`src/rtl/mul_share_pkg.sv`:
```
// mul_share_pkg: shared types and constants for the shared multiplier arbiter
package mul_share_pkg;
    typedef enum logic [1:0] {IDLE, CALC, HOLD} state_e;
    localparam int OPND_W = 8;
    localparam int PROD_W = 17;
    localparam logic [7:0] CHR_MINUS = 8'h2D;
    localparam logic [7:0] CHR_PLUS = 8'h2B;
endpackage

```
`src/rtl/mul_share_arb_if.sv`:
```
// mul_share_arb_if: requester/consumer bundle; MUL_SHARE_ARB_SIGN_CHR_EN adds ASCII sign outputs
interface mul_share_arb_if #(parameter int NUM_REQ = 4, parameter int ID_W = 3);
    logic [NUM_REQ-1:0] req_valid;
    logic [8*NUM_REQ-1:0] req_a;
    logic [8*NUM_REQ-1:0] req_b;
    logic [NUM_REQ-1:0] req_ready;
    logic rsp_valid;
    logic rsp_ready;
    logic [ID_W-1:0] rsp_id;
    logic [mul_share_pkg::PROD_W-1:0] rsp_prod;
    logic busy;
`ifdef MUL_SHARE_ARB_SIGN_CHR_EN
    logic [7:0] rsp_sgn_a;
    logic [7:0] rsp_sgn_b;
    logic [7:0] rsp_sgn_p;
    modport master (output req_valid, req_a, req_b, rsp_ready,
                    input req_ready, rsp_valid, rsp_id, rsp_prod, busy, rsp_sgn_a, rsp_sgn_b, rsp_sgn_p);
    modport slave (input req_valid, req_a, req_b, rsp_ready,
                   output req_ready, rsp_valid, rsp_id, rsp_prod, busy, rsp_sgn_a, rsp_sgn_b, rsp_sgn_p);
`else
    modport master (output req_valid, req_a, req_b, rsp_ready,
                    input req_ready, rsp_valid, rsp_id, rsp_prod, busy);
    modport slave (input req_valid, req_a, req_b, rsp_ready,
                   output req_ready, rsp_valid, rsp_id, rsp_prod, busy);
`endif
endinterface

```
`src/rtl/mul_sm_core.sv`:
```
// mul_sm_core: combinational signed 8x8 -> 17-bit multiply via sign-magnitude and negate
module mul_sm_core
    import mul_share_pkg::*;
(
    input  logic [OPND_W-1:0] a,
    input  logic [OPND_W-1:0] b,
    output logic [PROD_W-1:0] p
);
    logic [OPND_W-1:0] ma, mb;
    logic [2*OPND_W-1:0] m;
    always_comb begin
        ma = a[OPND_W-1] ? -a : a;
        mb = b[OPND_W-1] ? -b : b;
        m = (2*OPND_W)'(ma) * (2*OPND_W)'(mb);
        p = (a[OPND_W-1] ^ b[OPND_W-1]) ? -{1'b0, m} : {1'b0, m};
    end
endmodule

```
`src/rtl/mul_share_arb.sv`:
```
// mul_share_arb: round-robin sharing of one signed multiplier; MUL_SHARE_ARB_SIGN_CHR_EN adds ASCII sign outputs
module mul_share_arb
    import mul_share_pkg::*;
#(
    parameter int NUM_REQ = 4,
    parameter int MUL_LAT = 2,
    parameter int ID_W = 3
) (
    input logic clk,
    input logic rst_n,
    mul_share_arb_if.slave bus
);
    state_e state;
    logic [2:0] cnt;
    logic [ID_W-1:0] rr_ptr, off, gid, id_q;
    logic [ID_W:0] sum;
    logic [NUM_REQ-1:0] rot;
    logic [OPND_W-1:0] a_q, b_q, a_g, b_g;
    logic [PROD_W-1:0] prod;
    // rotate so bit 0 is the rr pointer; lowest set bit is the winner offset
    always_comb begin
        rot = NUM_REQ'({2{bus.req_valid}} >> rr_ptr);
        off = '0;
        for (int k = NUM_REQ - 1; k >= 0; k--)
            if (rot[k]) off = ID_W'(k);
        sum = {1'b0, rr_ptr} + {1'b0, off};
        gid = (sum >= (ID_W+1)'(NUM_REQ)) ? ID_W'(sum - (ID_W+1)'(NUM_REQ)) : sum[ID_W-1:0];
        a_g = OPND_W'(bus.req_a >> {gid, 3'b000});
        b_g = OPND_W'(bus.req_b >> {gid, 3'b000});
        bus.req_ready = (state == IDLE && |bus.req_valid) ? NUM_REQ'(1) << gid : '0;
    end
    assign bus.busy = state != IDLE;
    mul_sm_core u_core (.a(a_q), .b(b_q), .p(prod));
    always_ff @(posedge clk) begin
        if (!rst_n) begin
            state <= IDLE;
            cnt <= '0;
            rr_ptr <= '0;
            a_q <= '0;
            b_q <= '0;
            id_q <= '0;
            bus.rsp_valid <= 1'b0;
            bus.rsp_id <= '0;
            bus.rsp_prod <= '0;
`ifdef MUL_SHARE_ARB_SIGN_CHR_EN
            bus.rsp_sgn_a <= CHR_PLUS;
            bus.rsp_sgn_b <= CHR_PLUS;
            bus.rsp_sgn_p <= CHR_PLUS;
`endif
        end else if (state == IDLE) begin
            if (|bus.req_valid) begin
                a_q <= a_g;
                b_q <= b_g;
                id_q <= gid;
                cnt <= 3'(MUL_LAT - 1);
                rr_ptr <= (gid == ID_W'(NUM_REQ - 1)) ? '0 : gid + 1'b1;
                state <= CALC;
            end
        end else if (state == CALC) begin
            cnt <= cnt - 3'd1;
            if (cnt == 3'd0) begin
                bus.rsp_valid <= 1'b1;
                bus.rsp_id <= id_q;
                bus.rsp_prod <= prod;
`ifdef MUL_SHARE_ARB_SIGN_CHR_EN
                bus.rsp_sgn_a <= a_q[7] ? CHR_MINUS : CHR_PLUS;
                bus.rsp_sgn_b <= b_q[7] ? CHR_MINUS : CHR_PLUS;
                bus.rsp_sgn_p <= (a_q[7] ^ b_q[7]) ? CHR_MINUS : CHR_PLUS;
`endif
                state <= HOLD;
            end
        end else if (bus.rsp_ready) begin
            bus.rsp_valid <= 1'b0;
            state <= IDLE;
        end
    end
endmodule

```
`src/flat_wrapper.sv`:
```
// flat-port wrapper written by rule: the top's interface ports become plain ports
module mul_share_arb_flat import mul_share_pkg::*;
#(
    parameter int NUM_REQ = 4,
    parameter int MUL_LAT = 2,
    parameter int ID_W = 3
)
  (clk, rst_n, bus_req_valid, bus_req_a, bus_req_b, bus_rsp_ready, bus_req_ready, bus_rsp_valid, bus_rsp_id, bus_rsp_prod, bus_busy);
  mul_share_arb_if #(.NUM_REQ(NUM_REQ), .ID_W(ID_W)) bus_i ();
  input logic clk;
  input logic rst_n;
  input wire logic [$bits(bus_i.req_valid)-1:0] bus_req_valid;
  input wire logic [$bits(bus_i.req_a)-1:0] bus_req_a;
  input wire logic [$bits(bus_i.req_b)-1:0] bus_req_b;
  input wire logic [$bits(bus_i.rsp_ready)-1:0] bus_rsp_ready;
  output wire logic [$bits(bus_i.req_ready)-1:0] bus_req_ready;
  output wire logic [$bits(bus_i.rsp_valid)-1:0] bus_rsp_valid;
  output wire logic [$bits(bus_i.rsp_id)-1:0] bus_rsp_id;
  output wire logic [$bits(bus_i.rsp_prod)-1:0] bus_rsp_prod;
  output wire logic [$bits(bus_i.busy)-1:0] bus_busy;
  assign bus_i.req_valid = bus_req_valid;
  assign bus_i.req_a = bus_req_a;
  assign bus_i.req_b = bus_req_b;
  assign bus_i.rsp_ready = bus_rsp_ready;
  assign bus_req_ready = bus_i.req_ready;
  assign bus_rsp_valid = bus_i.rsp_valid;
  assign bus_rsp_id = bus_i.rsp_id;
  assign bus_rsp_prod = bus_i.rsp_prod;
  assign bus_busy = bus_i.busy;
  mul_share_arb #(.NUM_REQ(NUM_REQ), .MUL_LAT(MUL_LAT), .ID_W(ID_W)) u_core (.clk(clk), .rst_n(rst_n), .bus(bus_i));
endmodule
```
`config.mk`:
```
export PLATFORM = asap7
export DESIGN_NAME = mul_share_arb_flat
export DESIGN_NICKNAME = d
export VERILOG_FILES = /design/src/rtl/mul_share_pkg.sv /design/src/rtl/mul_share_arb_if.sv /design/src/rtl/mul_sm_core.sv /design/src/rtl/mul_share_arb.sv /design/src/flat_wrapper.sv
export SDC_FILE = /design/constraint.sdc
export NUM_CORES = 1
export LEC_CHECK = 0
export ABC_AREA = 1
export BUFFER_PORTS_ARGS = -buffer_cell BUFx2_ASAP7_75t_R
export CAP_MARGIN = 0
export CORE_AREA = 1 1 13.7 13.9
export CORNER = TC
export DETAILED_ROUTE_END_ITERATION = 10
export DIE_AREA = 0 0 14.7 14.9
export PLACE_DENSITY_LB_ADDON = 0.08
export SYNTH_ARGS = -nofsm -noshare
export SYNTH_HDL_FRONTEND = slang
export SYNTH_SLANG_ARGS = --single-unit
export TNS_END_PERCENT = 5
```
`constraint.sdc`:
```
# times in ps, capacitances in fF
create_clock -name clk -period 1414 [get_ports clk]
set_clock_uncertainty 15 [all_clocks]
set_input_delay 141.4 -clock clk [delete_from_list [all_inputs] [get_ports clk]]
set_output_delay 141.4 -clock clk [all_outputs]
set_load 0.5 [all_outputs]
```
==> key figures, run 1 <==
Placed design
  • Port buffer count: 95
  • Routability cong.: 0.594
  • Final HPWL DP: 1.31 mm

Outcome
  • Status: completed

Worst setup path
  • Arrival time at the worst endpoint: 890 ps
  • Startpoint Class: flop
  • Critical Path Stages: 23
  • WP buf/inv: 4
  • Critical Path Most Common Cell: AOI21x1
  • Slowest cell on crit path: DFFHQNx1
  • Reg2reg start: u_core.a_q[0]$_SDFFE_PN0P_
  • CP endpoint kind: flop
  • Critical Path Start: u_core.a_q[0]$_SDFFE_PN0P_
  • Max FO, Critical Path: 8
  • Top delay family on crit path: compound AO/OA/AOI/OAI gates
  • Crit Path Class: reg -> reg
  • Crit-path max cell delay: 109 ps
  • Worst Reg2Reg Path Length in Cells: 23
  • CP cell instances: AOI21x1 > AOI21x1 > INVx1 > NAND2x1 > XOR2x2 > AO32x1 > FAx1 > INVx1 > FAx1 > INVx1 > FAx1 > XOR2x2 > AND2x2 > INVx1 > OA21x2 > OAI21x1 > XOR2x2 > NOR3x2 > NAND3x2 > AOI21x1 > AOI21x1 > AOI21x1 > AOI21x1
  • Req. time, crit path: 1445 ps

Clocking
  • Clk buf depth: 2
  • Clk sink count: 44
  • Clock Tree Root: BUFx4
  • CTS tree: built
  • Hold-fix buffers, CTS: 0
  • Clock-pin slew on the worst setup and hold paths: 28 ps
  • CTS buffer count: 5
  • Setup Buffers After CTS: 0
  • H-tree depth: 2
  • Post-cts resize count: 0
  • Clk Latency, worst-skew pair: 59 ps

Logic synthesis
  • Register area share after synthesis: 15.9%
  • Dominant synthesized flop cell: DFFHQNx1
  • Post-Synthesis Cells: 732
  • Async SR Flop Fraction: 0%
  • Post-Syn Area: 80.6 um^2
  • Syn Nets: 828
  • Yosys warns: 1
  • Netlist cell types: 43
  • #FFs+latches synth: 44
  • Syn_area_per_cell: 0.110 um^2

Global routing
  • Tot GR Track Use: 8.59%
  • Pin count of the biggest net entering global routing: 47
  • Number of global-route vias before repair: 5643
  • Congestion Overflow GR: 0
  • First-pass GRT wire length: 2.54 mm

Detailed routing
  • DRT Wirelength: 1.49 mm
  • Vias post-DR: 5754
  • Drt drc: 0
  • Pre-antenna DRT Iters: 4
  • Drt wl/cell: 1.65 um
  • Vias per cell: 6.37
  • Violation count after the first detailed-route iteration: 112
  • Antenna Nets Post-Route: 0

Floorplan
  • DIE AREA: 219 um^2
  • Die height: 14.9 um
  • IO Pins: 97
  • Initial core utilization: 50.3%
  • Die W: 14.7 um
  • Core region area: 160 um^2
  • Rows: 47

Worst hold path
  • Hold Path Stages: 2
  • Worst Hold Launch: u_core.id_q[0]$_SDFFE_PN0P_
  • Worst Hold Class: reg -> reg

Timing
  • Crit share post-route: 60.7%
  • Setup TNS Final: 0 ps
  • Final Setup Violations: 0
  • Worst-Margin Slew: 188 ps
  • Unrepaired setup endpoints after global routing: false
  • Final Hold Violating Endpoints: 0
  • Fin. max-slew vios: 0
  • Crit path time final: 859 ps
  • Max Freq: 1.16 GHz
  • Hold Slack: 48.4 ps
  • Relative slew slack: 41.2%

Finish
  • Antenna Cells: 0
  • Syn-to-layout area delta: 10.8%
  • Fill count: 880
  • Multi-input gate area: 59.4 um^2
  • Nets: 904
  • Share of layout cells above drive strength 1: 39.9%
  • Storage cell area: 12.8 um^2

Flow run
  • Max-cap check violation count: 0
## through the flow
step           instance area, um^2  setup slack (ps)  utilization (%)  std cells
3_5_place_dp                  87.8               548             54.8        895
5_1_grt                       89.3               507             55.7        903
6_report                      89.3               555             55.7        903
3_3_place_gp                  87.8               566             54.8        895
2_1_floorplan                 80.6               630                -        732
4_1_cts                       89.3               550             55.7        903
## placed cells by master, fill, tap and decap left out, drive strengths merged, types with 2 or more instances in the layout
cell | netlist | routed
NAND3 | 4 | 4
DFFHQN | 44 | 44
AOI21 | 42 | 42
AOI221 | 2 | 2
NAND2 | 73 | 73
OAI21 | 21 | 21
AOI22 | 4 | 4
OR3 | 14 | 14
OA211 | 16 | 16
INV | 124 | 124
NOR2 | 73 | 73
AO221 | 3 | 3
XOR2 | 45 | 45
FA | 25 | 25
BUF | 27 | 104
AND2 | 65 | 65
NOR3 | 5 | 5
AO21 | 51 | 51
XNOR2 | 9 | 9
OA21 | 61 | 61
OAI22 | 3 | 3
AND3 | 8 | 8
OR2 | 7 | 7
## state kept, by name (all words and copies together) (netlist names)
name / flops
u_core.bus.rsp_prod: 16
u_core.a_q: 8
u_core.b_q: 8
u_core.cnt: 3
u_core.bus.rsp_id: 2
u_core.id_q: 2
u_core.rr_ptr: 2
u_core.state: 2
u_core.bus.rsp_valid: 1
## cell families after synthesis
group / share of synthesized area (%)
AND/OR/NAND/NOR: 29.3
AO/OA/AOI/OAI: 27.3
buffers and inverters: 10.3
XOR/XNOR: 10.8
flip-flops: 15.9
adder cells (fa/ha/maj): 6.33
other: 0.0542
## layer usage
| metal | global-route usage [%] | up-vias | part of all wire [%] | wire length (um) |
|---|---|---|---|---|
| M3 | 17.7 | 219 | 50 | 744 |
| M6 | 0 | 0 | 0 | 0 |
| M1 | - | 2415 | - | - |
| M7 | 0 | - | 0 | 0 |
| M2 | 18.9 | 3084 | 40 | 595 |
| M5 | 1.95 | 0 | 2.3 | 35 |
| M4 | 2.96 | 36 | 7.8 | 117 |
## worst reg2reg max path: stages, from the launching register on
cell	delay (ps)
DFFHQNx1	109
AOI21x1	40
AOI21x1	38
INVx1	36
NAND2x1	25
XOR2x2	31
AO32x1	38
FAx1	48
INVx1	19
FAx1	41
INVx1	20
FAx1	104
XOR2x2	56
AND2x2	24
INVx1	8
OA21x2	23
OAI21x1	14
XOR2x2	41
NOR3x2	22
NAND3x2	20
AOI21x1	19
AOI21x1	26
AOI21x1	15
AOI21x1	16
## worst paths after layout
path,slack [ps],endpoint
setup / recovery,555,u_core.bus.rsp_prod[13]$_SDFFE_PN0P_
hold reg to reg,48,u_core.bus.rsp_id[0]$_SDFFE_PN0P_
setup reg to reg,555,u_core.bus.rsp_prod[13]$_SDFFE_PN0P_
hold / removal,48,u_core.bus.rsp_id[0]$_SDFFE_PN0P_
## final cells by class
class	instances	area share (%)
Clock buffer	8	1.68
Timing Repair Buffer	96	7.85
Multi-Input combinational cell	536	66.6
Tie cell	1	0.0490
Sequential cell	44	14.4
Inverter	124	6.43
Tap cell	94	3.07
## Yosys cell counts, types with 2 or more instances
master | count | area share [%]
NAND3x1 | 2 | 0.40
INVx1 | 116 | 6.3
OA21x2 | 61 | 7.7
BUFx6f | 5 | 0.90
AO221x1 | 3 | 0.54
AOI21x1 | 42 | 6.1
AOI221x1 | 2 | 0.51
NAND2x2 | 4 | 0.72
XNOR2x2 | 7 | 1.4
NAND3x2 | 2 | 0.72
INVx3 | 3 | 0.27
XOR2x2 | 44 | 8.8
NOR3x1 | 4 | 0.80
DFFHQNx1 | 44 | 16
OAI22x1 | 3 | 0.54
BUFx2 | 20 | 1.8
AOI22x1 | 4 | 0.72
OA211x2 | 16 | 2.3
OR2x2 | 7 | 0.76
NOR2x2 | 4 | 0.72
AO21x1 | 51 | 5.5
AND3x1 | 8 | 0.87
FAx1 | 25 | 6.3
OR3x1 | 14 | 1.5
AND2x2 | 65 | 7.1
XNOR2x1 | 2 | 0.43
INVx2 | 2 | 0.14
NOR2x1 | 69 | 7.5
OAI21x1 | 21 | 3.0
NAND2x1 | 69 | 7.5
Power of run 1 is not shown: default switching activity piles up to over one toggle a cycle in this logic, so the estimate is an artifact.
==> inputs of run 2 (changes only) <==
- clock period: 1414 -> 760 ps (I/O delays scaled with it)
==> key figures, run 2 (same netlist as run 1, synthesis figures left out) <==
Clocking
  • CTS tree: built
  • Clock-pin slew on the worst setup and hold paths: 29 ps (about the same)
  • Clock Tree Root: BUFx4
  • CTS buffer count: 5 (unchanged)
  • H-tree depth: 2 (unchanged)
  • Clk buf depth: 2 (unchanged)
  • Hold-fix buffers, CTS: 0 (unchanged)
  • Clk Latency, worst-skew pair: 59 ps (about the same)
  • Clk sink count: 44 (unchanged)

Finish
  • Max FFs per register: 16 (unchanged)
  • Top Registers: u_core.bus.rsp_prod (16), u_core.a_q (8), u_core.b_q (8)
  • Final core occ: 58.3% (+2.6 points)
  • Syn-to-layout area delta: 15.9%
  • Nets: 947 (+4.8%)
  • Share of layout cells above drive strength 1: 43.2% (+3.3 points)
  • Storage cell area: 12.8 um^2 (unchanged)
  • Finished Cell Area: 93.4 um^2 (+4.6%)
  • Multi-input gate area: 59.6 um^2 (+0.29%)
  • Most common cell after layout, fill and taps aside: INVx1
  • Antenna Cells: 0 (unchanged)
  • Fill count: 926 (+5.2%)
  • Most flops, register: u_core.bus.rsp_prod
  • Commonest non-fill, non-tap cells in the layout: 115 x INVx1, 95 x BUFx2, 69 x NAND2x1, 69 x NOR2x1, 65 x AND2x2

Timing
  • Hold Slack: 49.1 ps (+0.734 ps)
  • Crit share post-route: 99.7% (+39 points)
  • Final Hold Violating Endpoints: 0 (unchanged)
  • Unrepaired setup endpoints after global routing: true
  • Final Setup Violations: 0 (unchanged)
  • Worst-Margin Slew: 188 ps (-0.579 ps)
  • Crit path time final: 758 ps (-101 ps)
  • Fin. max-slew vios: 0 (unchanged)
  • Relative slew slack: 41.4% (+0.18 points)
  • Max Freq: 1.32 GHz (+13%)

Detailed routing
  • Violation count after the first detailed-route iteration: 98 (-13%)
  • Pre-antenna DRT Iters: 4 (unchanged)
  • Vias post-DR: 5978 (+3.9%)
  • Vias per cell: 6.32 (-0.83%)
  • Drt wl/cell: 1.59 um (-3.6%)
  • Wl on M2: 579 um (-2.7%)
  • Total length of routed M3 wires: 760 um (+2.2%)
  • DRT Wirelength: 1.51 mm (+1.0%)
  • Drt drc: 0 (unchanged)
  • Antenna Nets Post-Route: 0 (unchanged)
  • M4 wire length: 132 um (+13%)

Floorplan
  • Initial core utilization: 50.3% (unchanged)
  • Die height: 14.9 um (unchanged)
  • IO Pins: 97 (unchanged)
  • Core region area: 160 um^2 (unchanged)
  • Die W: 14.7 um (unchanged)
  • Rows: 47 (unchanged)
  • DIE AREA: 219 um^2 (unchanged)

Worst setup path
  • Worst reg2reg setup slack: 2 ps (-553 ps)
  • Crit Path Class: reg -> reg
  • Max FO, Critical Path: 8 (unchanged)
  • RR Endpoint: u_core.bus.rsp_prod[13]$_SDFFE_PN0P_
  • Startpoint Class: flop
  • Critical Path Start: u_core.b_q[0]$_SDFFE_PN0P_
  • Arrival time at the worst endpoint: 789 ps (-101 ps)
  • CP Capture Point: u_core.bus.rsp_prod[13]$_SDFFE_PN0P_
  • Req. time, crit path: 791 ps (-654 ps)
  • Reg2reg start: u_core.b_q[0]$_SDFFE_PN0P_
  • Worst Reg2Reg Path Length in Cells: 24 (+4.3%)
  • CP endpoint kind: flop

Placed design
  • Port buffer count: 95 (unchanged)
  • Final HPWL DP: 1.31 mm (about the same)
  • Routability cong.: 0.594 (unchanged)
  • Area after DPL: 90.8 um^2 (+3.4%)

Global routing
  • First-pass GRT wire length: 2.58 mm (+1.6%)
  • Tot GR Track Use: 8.68% (+0.091 points)
  • Pin count of the biggest net entering global routing: 47 (unchanged)
  • Number of global-route vias before repair: 5882 (+4.2%)
  • Congestion Overflow GR: 0 (unchanged)

Worst hold path
  • Worst Hold Class: in -> reg

Flow run
  • Max-cap check violation count: 0 (unchanged)

Outcome
  • Status: completed
run 2: cell count changes in the layout (fill, tap and decap cells not counted):
cell and change:
BUFx3 +40, BUFx6f +3, AND5x1 -1, AND5x2 +1, INVx1 -1, INVx2 +1
run 2: cell type report:
type | instances | area share (%)
inverter | 124 | 6.16
sequential | 44 | 13.7
clock buffer | 8 | 1.61
tap | 94 | 2.93
tie | 1 | 0.0468
multi-input combinational | 536 | 63.8
timing repair buffer | 139 | 11.7
run 2: per-stage QoR:
stage               instances  setup slack, ps  TNS, ps
finish                    946             2.32        0
global route              946            -27.2     -122
CTS                       946            0.175        0
detailed placement        928            -25.7     -115
global placement          928            -8.47    -27.1
floorplan                 732            -16.6    -69.5
run 2: how the worst min path moves through the flow:
| stage | from | slack, ps | cells past startpoint | end |
|---|---|---|---|---|
| 2_1_floorplan | u_core.bus.rsp_prod[12]$_SDFFE_PN0P_ | 49 | 2 | u_core.bus.rsp_prod[12]$_SDFFE_PN0P_ |
| 3_3_place_gp | u_core.cnt[2]$_SDFFE_PN0P_ | 52 | 2 | u_core.cnt[2]$_SDFFE_PN0P_ |
| 3_5_place_dp | u_core.cnt[2]$_SDFFE_PN0P_ | 52 | 2 | u_core.cnt[2]$_SDFFE_PN0P_ |
| 4_1_cts | bus_rsp_ready | 48 | 4 | u_core.bus.rsp_valid$_SDFFE_PN0P_ |
| 5_1_grt | bus_rsp_ready | 50 | 4 | u_core.bus.rsp_valid$_SDFFE_PN0P_ |
| 6_report | bus_rsp_ready | 49 | 4 | u_core.bus.rsp_valid$_SDFFE_PN0P_ |
run 2: layer usage:
layer / GRT usage, % / up-vias / share of wire, %
M7: 0 / - / 0
M6: 0 / 0 / 0
M5: 1.80 / 0 / 2.2
M4: 3.42 / 41 / 8.8
M3: 18.1 / 241 / 50
M2: 18.7 / 3195 / 38
M1: - / 2501 / -
run 2: worst max-delay path, stage by stage, from the launching register on:
cell and delay, ps:
DFFHQNx1 67, NAND2x2 27, INVx3 13, AO21x1 24
XOR2x2 47, AND2x2 31, FAx1 18, INVx1 19
FAx1 68, XOR2x2 50, FAx1 65, BUFx3 29
NOR2x1 17, AO21x1 30, AND2x2 20, INVx1 7
OA21x2 23, OAI21x1 14, XOR2x2 41, NOR3x2 22
NAND3x2 19, AOI21x1 19, AOI21x1 26, AOI21x1 16
AOI21x1 16
run 2: timing repair:
action,in CTS,in global routing
setup buffers,10,0
resized for setup,1,0
pin swaps,20,15
setup endpoints to repair,6,6
Power of run 2 is left out for the same reason.
==> inputs of run 3 (changes only) <==
- CELL_PAD_IN_SITES_DETAIL_PLACEMENT: default -> 0
- CELL_PAD_IN_SITES_GLOBAL_PLACEMENT: default -> 2
- CORE_AREA: 1 1 13.7 13.9 -> 1 1 16.8 17
- DIE_AREA: 0 0 14.7 14.9 -> 0 0 17.8 18
==> key figures, run 3 (same netlist as run 1, synthesis figures left out) <==
Clocking
  • Clock Tree Root: BUFx4
  • Clock-pin slew on the worst setup and hold paths: 28 ps (about the same)
  • Hold-fix buffers, CTS: 0 (unchanged)
  • H-tree depth: 2 (unchanged)
  • Clk buf depth: 2 (unchanged)
  • Clk sink count: 44 (unchanged)
  • CTS buffer count: 5 (unchanged)
  • Clk Latency, worst-skew pair: 60 ps (about the same)
  • CTS tree: built

Timing
  • Unrepaired setup endpoints after global routing: true
  • Final Hold Violating Endpoints: 0 (unchanged)
  • Max Freq: 1.31 GHz (-1.1%)
  • Relative slew slack: 40.7% (-0.68 points)
  • Final WS setup: -6.28 ps (-8.60 ps)
  • Fin. max-slew vios: 0 (unchanged)
  • Crit path time final: 766 ps (+8.60 ps)
  • Worst-Margin Slew: 190 ps (+2.18 ps)
  • Crit share post-route: 101% (+1.1 points)
  • Final Setup Violations: 5 (+5)
  • Hold Slack: 49.5 ps (+0.390 ps)

Worst setup path
  • Critical Path Start: u_core.a_q[1]$_SDFFE_PN0P_
  • Crit Path Class: reg -> reg
  • Reg2reg start: u_core.a_q[1]$_SDFFE_PN0P_
  • Startpoint Class: flop
  • Max FO, Critical Path: 4 (-4)
  • Arrival time at the worst endpoint: 801 ps (+12 ps)
  • Req. time, crit path: 795 ps (+4 ps)
  • CP endpoint kind: flop

Finish
  • Commonest non-fill, non-tap cells in the layout: 115 x INVx1, 95 x BUFx2, 69 x NAND2x1, 69 x NOR2x1, 64 x AND2x2
  • Max FFs per register: 16 (unchanged)
  • Non-Filler Instances: 986 (+4.2%)
  • Antenna Cells: 0 (unchanged)
  • Syn-to-layout area delta: 18.5%
  • Most flops, register: u_core.bus.rsp_prod
  • Share of layout cells above drive strength 1: 44.5% (+1.3 points)
  • Nets: 966 (+2.0%)
  • Top Registers: u_core.bus.rsp_prod (16), u_core.a_q (8), u_core.b_q (8)
  • Most common cell after layout, fill and taps aside: INVx1

Floorplan
  • Rows: 58 (+23%)
  • Initial core utilization: 32.7% (-18 points)
  • Die height: 18 um (+21%)
  • DIE AREA: 320 um^2 (+46%)
  • Die W: 17.8 um (+21%)
  • IO Pins: 97 (unchanged)
  • Core region area: 247 um^2 (+54%)

Global routing
  • First-pass GRT wire length: 2.81 mm (+9.1%)
  • Pin count of the biggest net entering global routing: 34 (-28%)
  • Number of global-route vias before repair: 5855 (-0.46%)
  • Tot GR Track Use: 6.62% (-2.1 points)
  • Congestion Overflow GR: 0 (unchanged)

Detailed routing
  • Total length of routed M3 wires: 821 um (+8.0%)
  • Vias per cell: 5.95 (-5.8%)
  • Antenna Nets Post-Route: 0 (unchanged)
  • Pre-antenna DRT Iters: 4 (unchanged)
  • Wl on M2: 733 um (+27%)
  • Drt wl/cell: 1.73 um (+8.8%)
  • M4 wire length: 118 um (-11%)
  • Max layer used: M5
  • DRT Wirelength: 1.71 mm (+13%)
  • Vias post-DR: 5870 (-1.8%)
  • Drt drc: 0 (unchanged)
  • Violation count after the first detailed-route iteration: 70 (-29%)

Flow run
  • Max-cap check violation count: 0 (unchanged)

Placed design
  • Port buffer count: 95 (unchanged)
  • Placed cells: 969 (+4.4%)
  • Dpl ws: -20.9 ps (+4.81 ps)
  • Final HPWL DP: 1.51 mm (+16%)
  • Routability cong.: 0.546 (-8.1%)

Worst hold path
  • Worst Hold Launch: u_core.id_q[0]$_SDFFE_PN0P_
  • Worst Hold Class: reg -> reg

Outcome
  • Violated checks: setup timing
  • Status: finished with violations
## run 3: final timing paths
path	endpoint	slack, ps	depth (start not counted)
max	u_core.bus.rsp_prod[11]$_SDFFE_PN0P_	-6	25
min	u_core.bus.rsp_id[0]$_SDFFE_PN0P_	50	2
max reg2reg	u_core.bus.rsp_prod[11]$_SDFFE_PN0P_	-6	25
min reg2reg	u_core.bus.rsp_id[0]$_SDFFE_PN0P_	50	2
## run 3: area by class of cell
type | count | area (um^2)
Clock buffer | 7 | 1.15
Fill cell | 1373 | 151
Inverter | 124 | 5.76
Multi-Input combinational cell | 536 | 59.7
Sequential cell | 44 | 12.8
Tap cell | 116 | 3.38
Tie cell | 1 | 0.0437
Timing Repair Buffer | 158 | 12.7
## run 3: worst max-delay path: stages, from the launching register on
cell	delay [ps]
DFFHQNx1	73
NAND3x1	41
NOR3x1	27
AOI21x1	20
NAND2x1	15
NAND2x1	21
AND2x2	24
FAx1	46
INVx1	23
FAx1	39
INVx1	19
FAx1	51
INVx1	20
FAx1	60
XOR2x2	47
AND2x4	21
AND5x2	31
NOR2x1	16
INVx1	11
AO21x1	24
INVx1	13
OAI21x1	13
BUFx3	23
NAND2x1	8
XOR2x2	32
OA21x2	20
## run 3: per-layer routing
metal / GRT usage [%] / vias to the layer above
M1: - / 2538
M2: 15.0 / 3113
M3: 13.4 / 187
M4: 2.44 / 32
M5: 1.39 / 0
M6: 0 / 0
M7: 0 / -
## run 3: what timing repair did
item / 4_1_cts / 5_1_grt
setup endpoints to repair: 8 / 9
resized for setup: 0 / 4
cloned: 0 / 0
pin swaps: 4 / 19
setup buffers: 1 / 9
## run 3: through the flow
step	setup TNS, ps	utilization (%)	instance area (um^2)
3_5_place_dp	-103	37.7	93.2
5_1_grt	-317	38.7	95.5
4_1_cts	-35.8	38.2	94.4
6_report	-22.5	38.7	95.5
3_3_place_gp	-67.3	37.7	93.2
2_1_floorplan	-69.5	-	80.6
Power of run 3 is left out for the same reason.
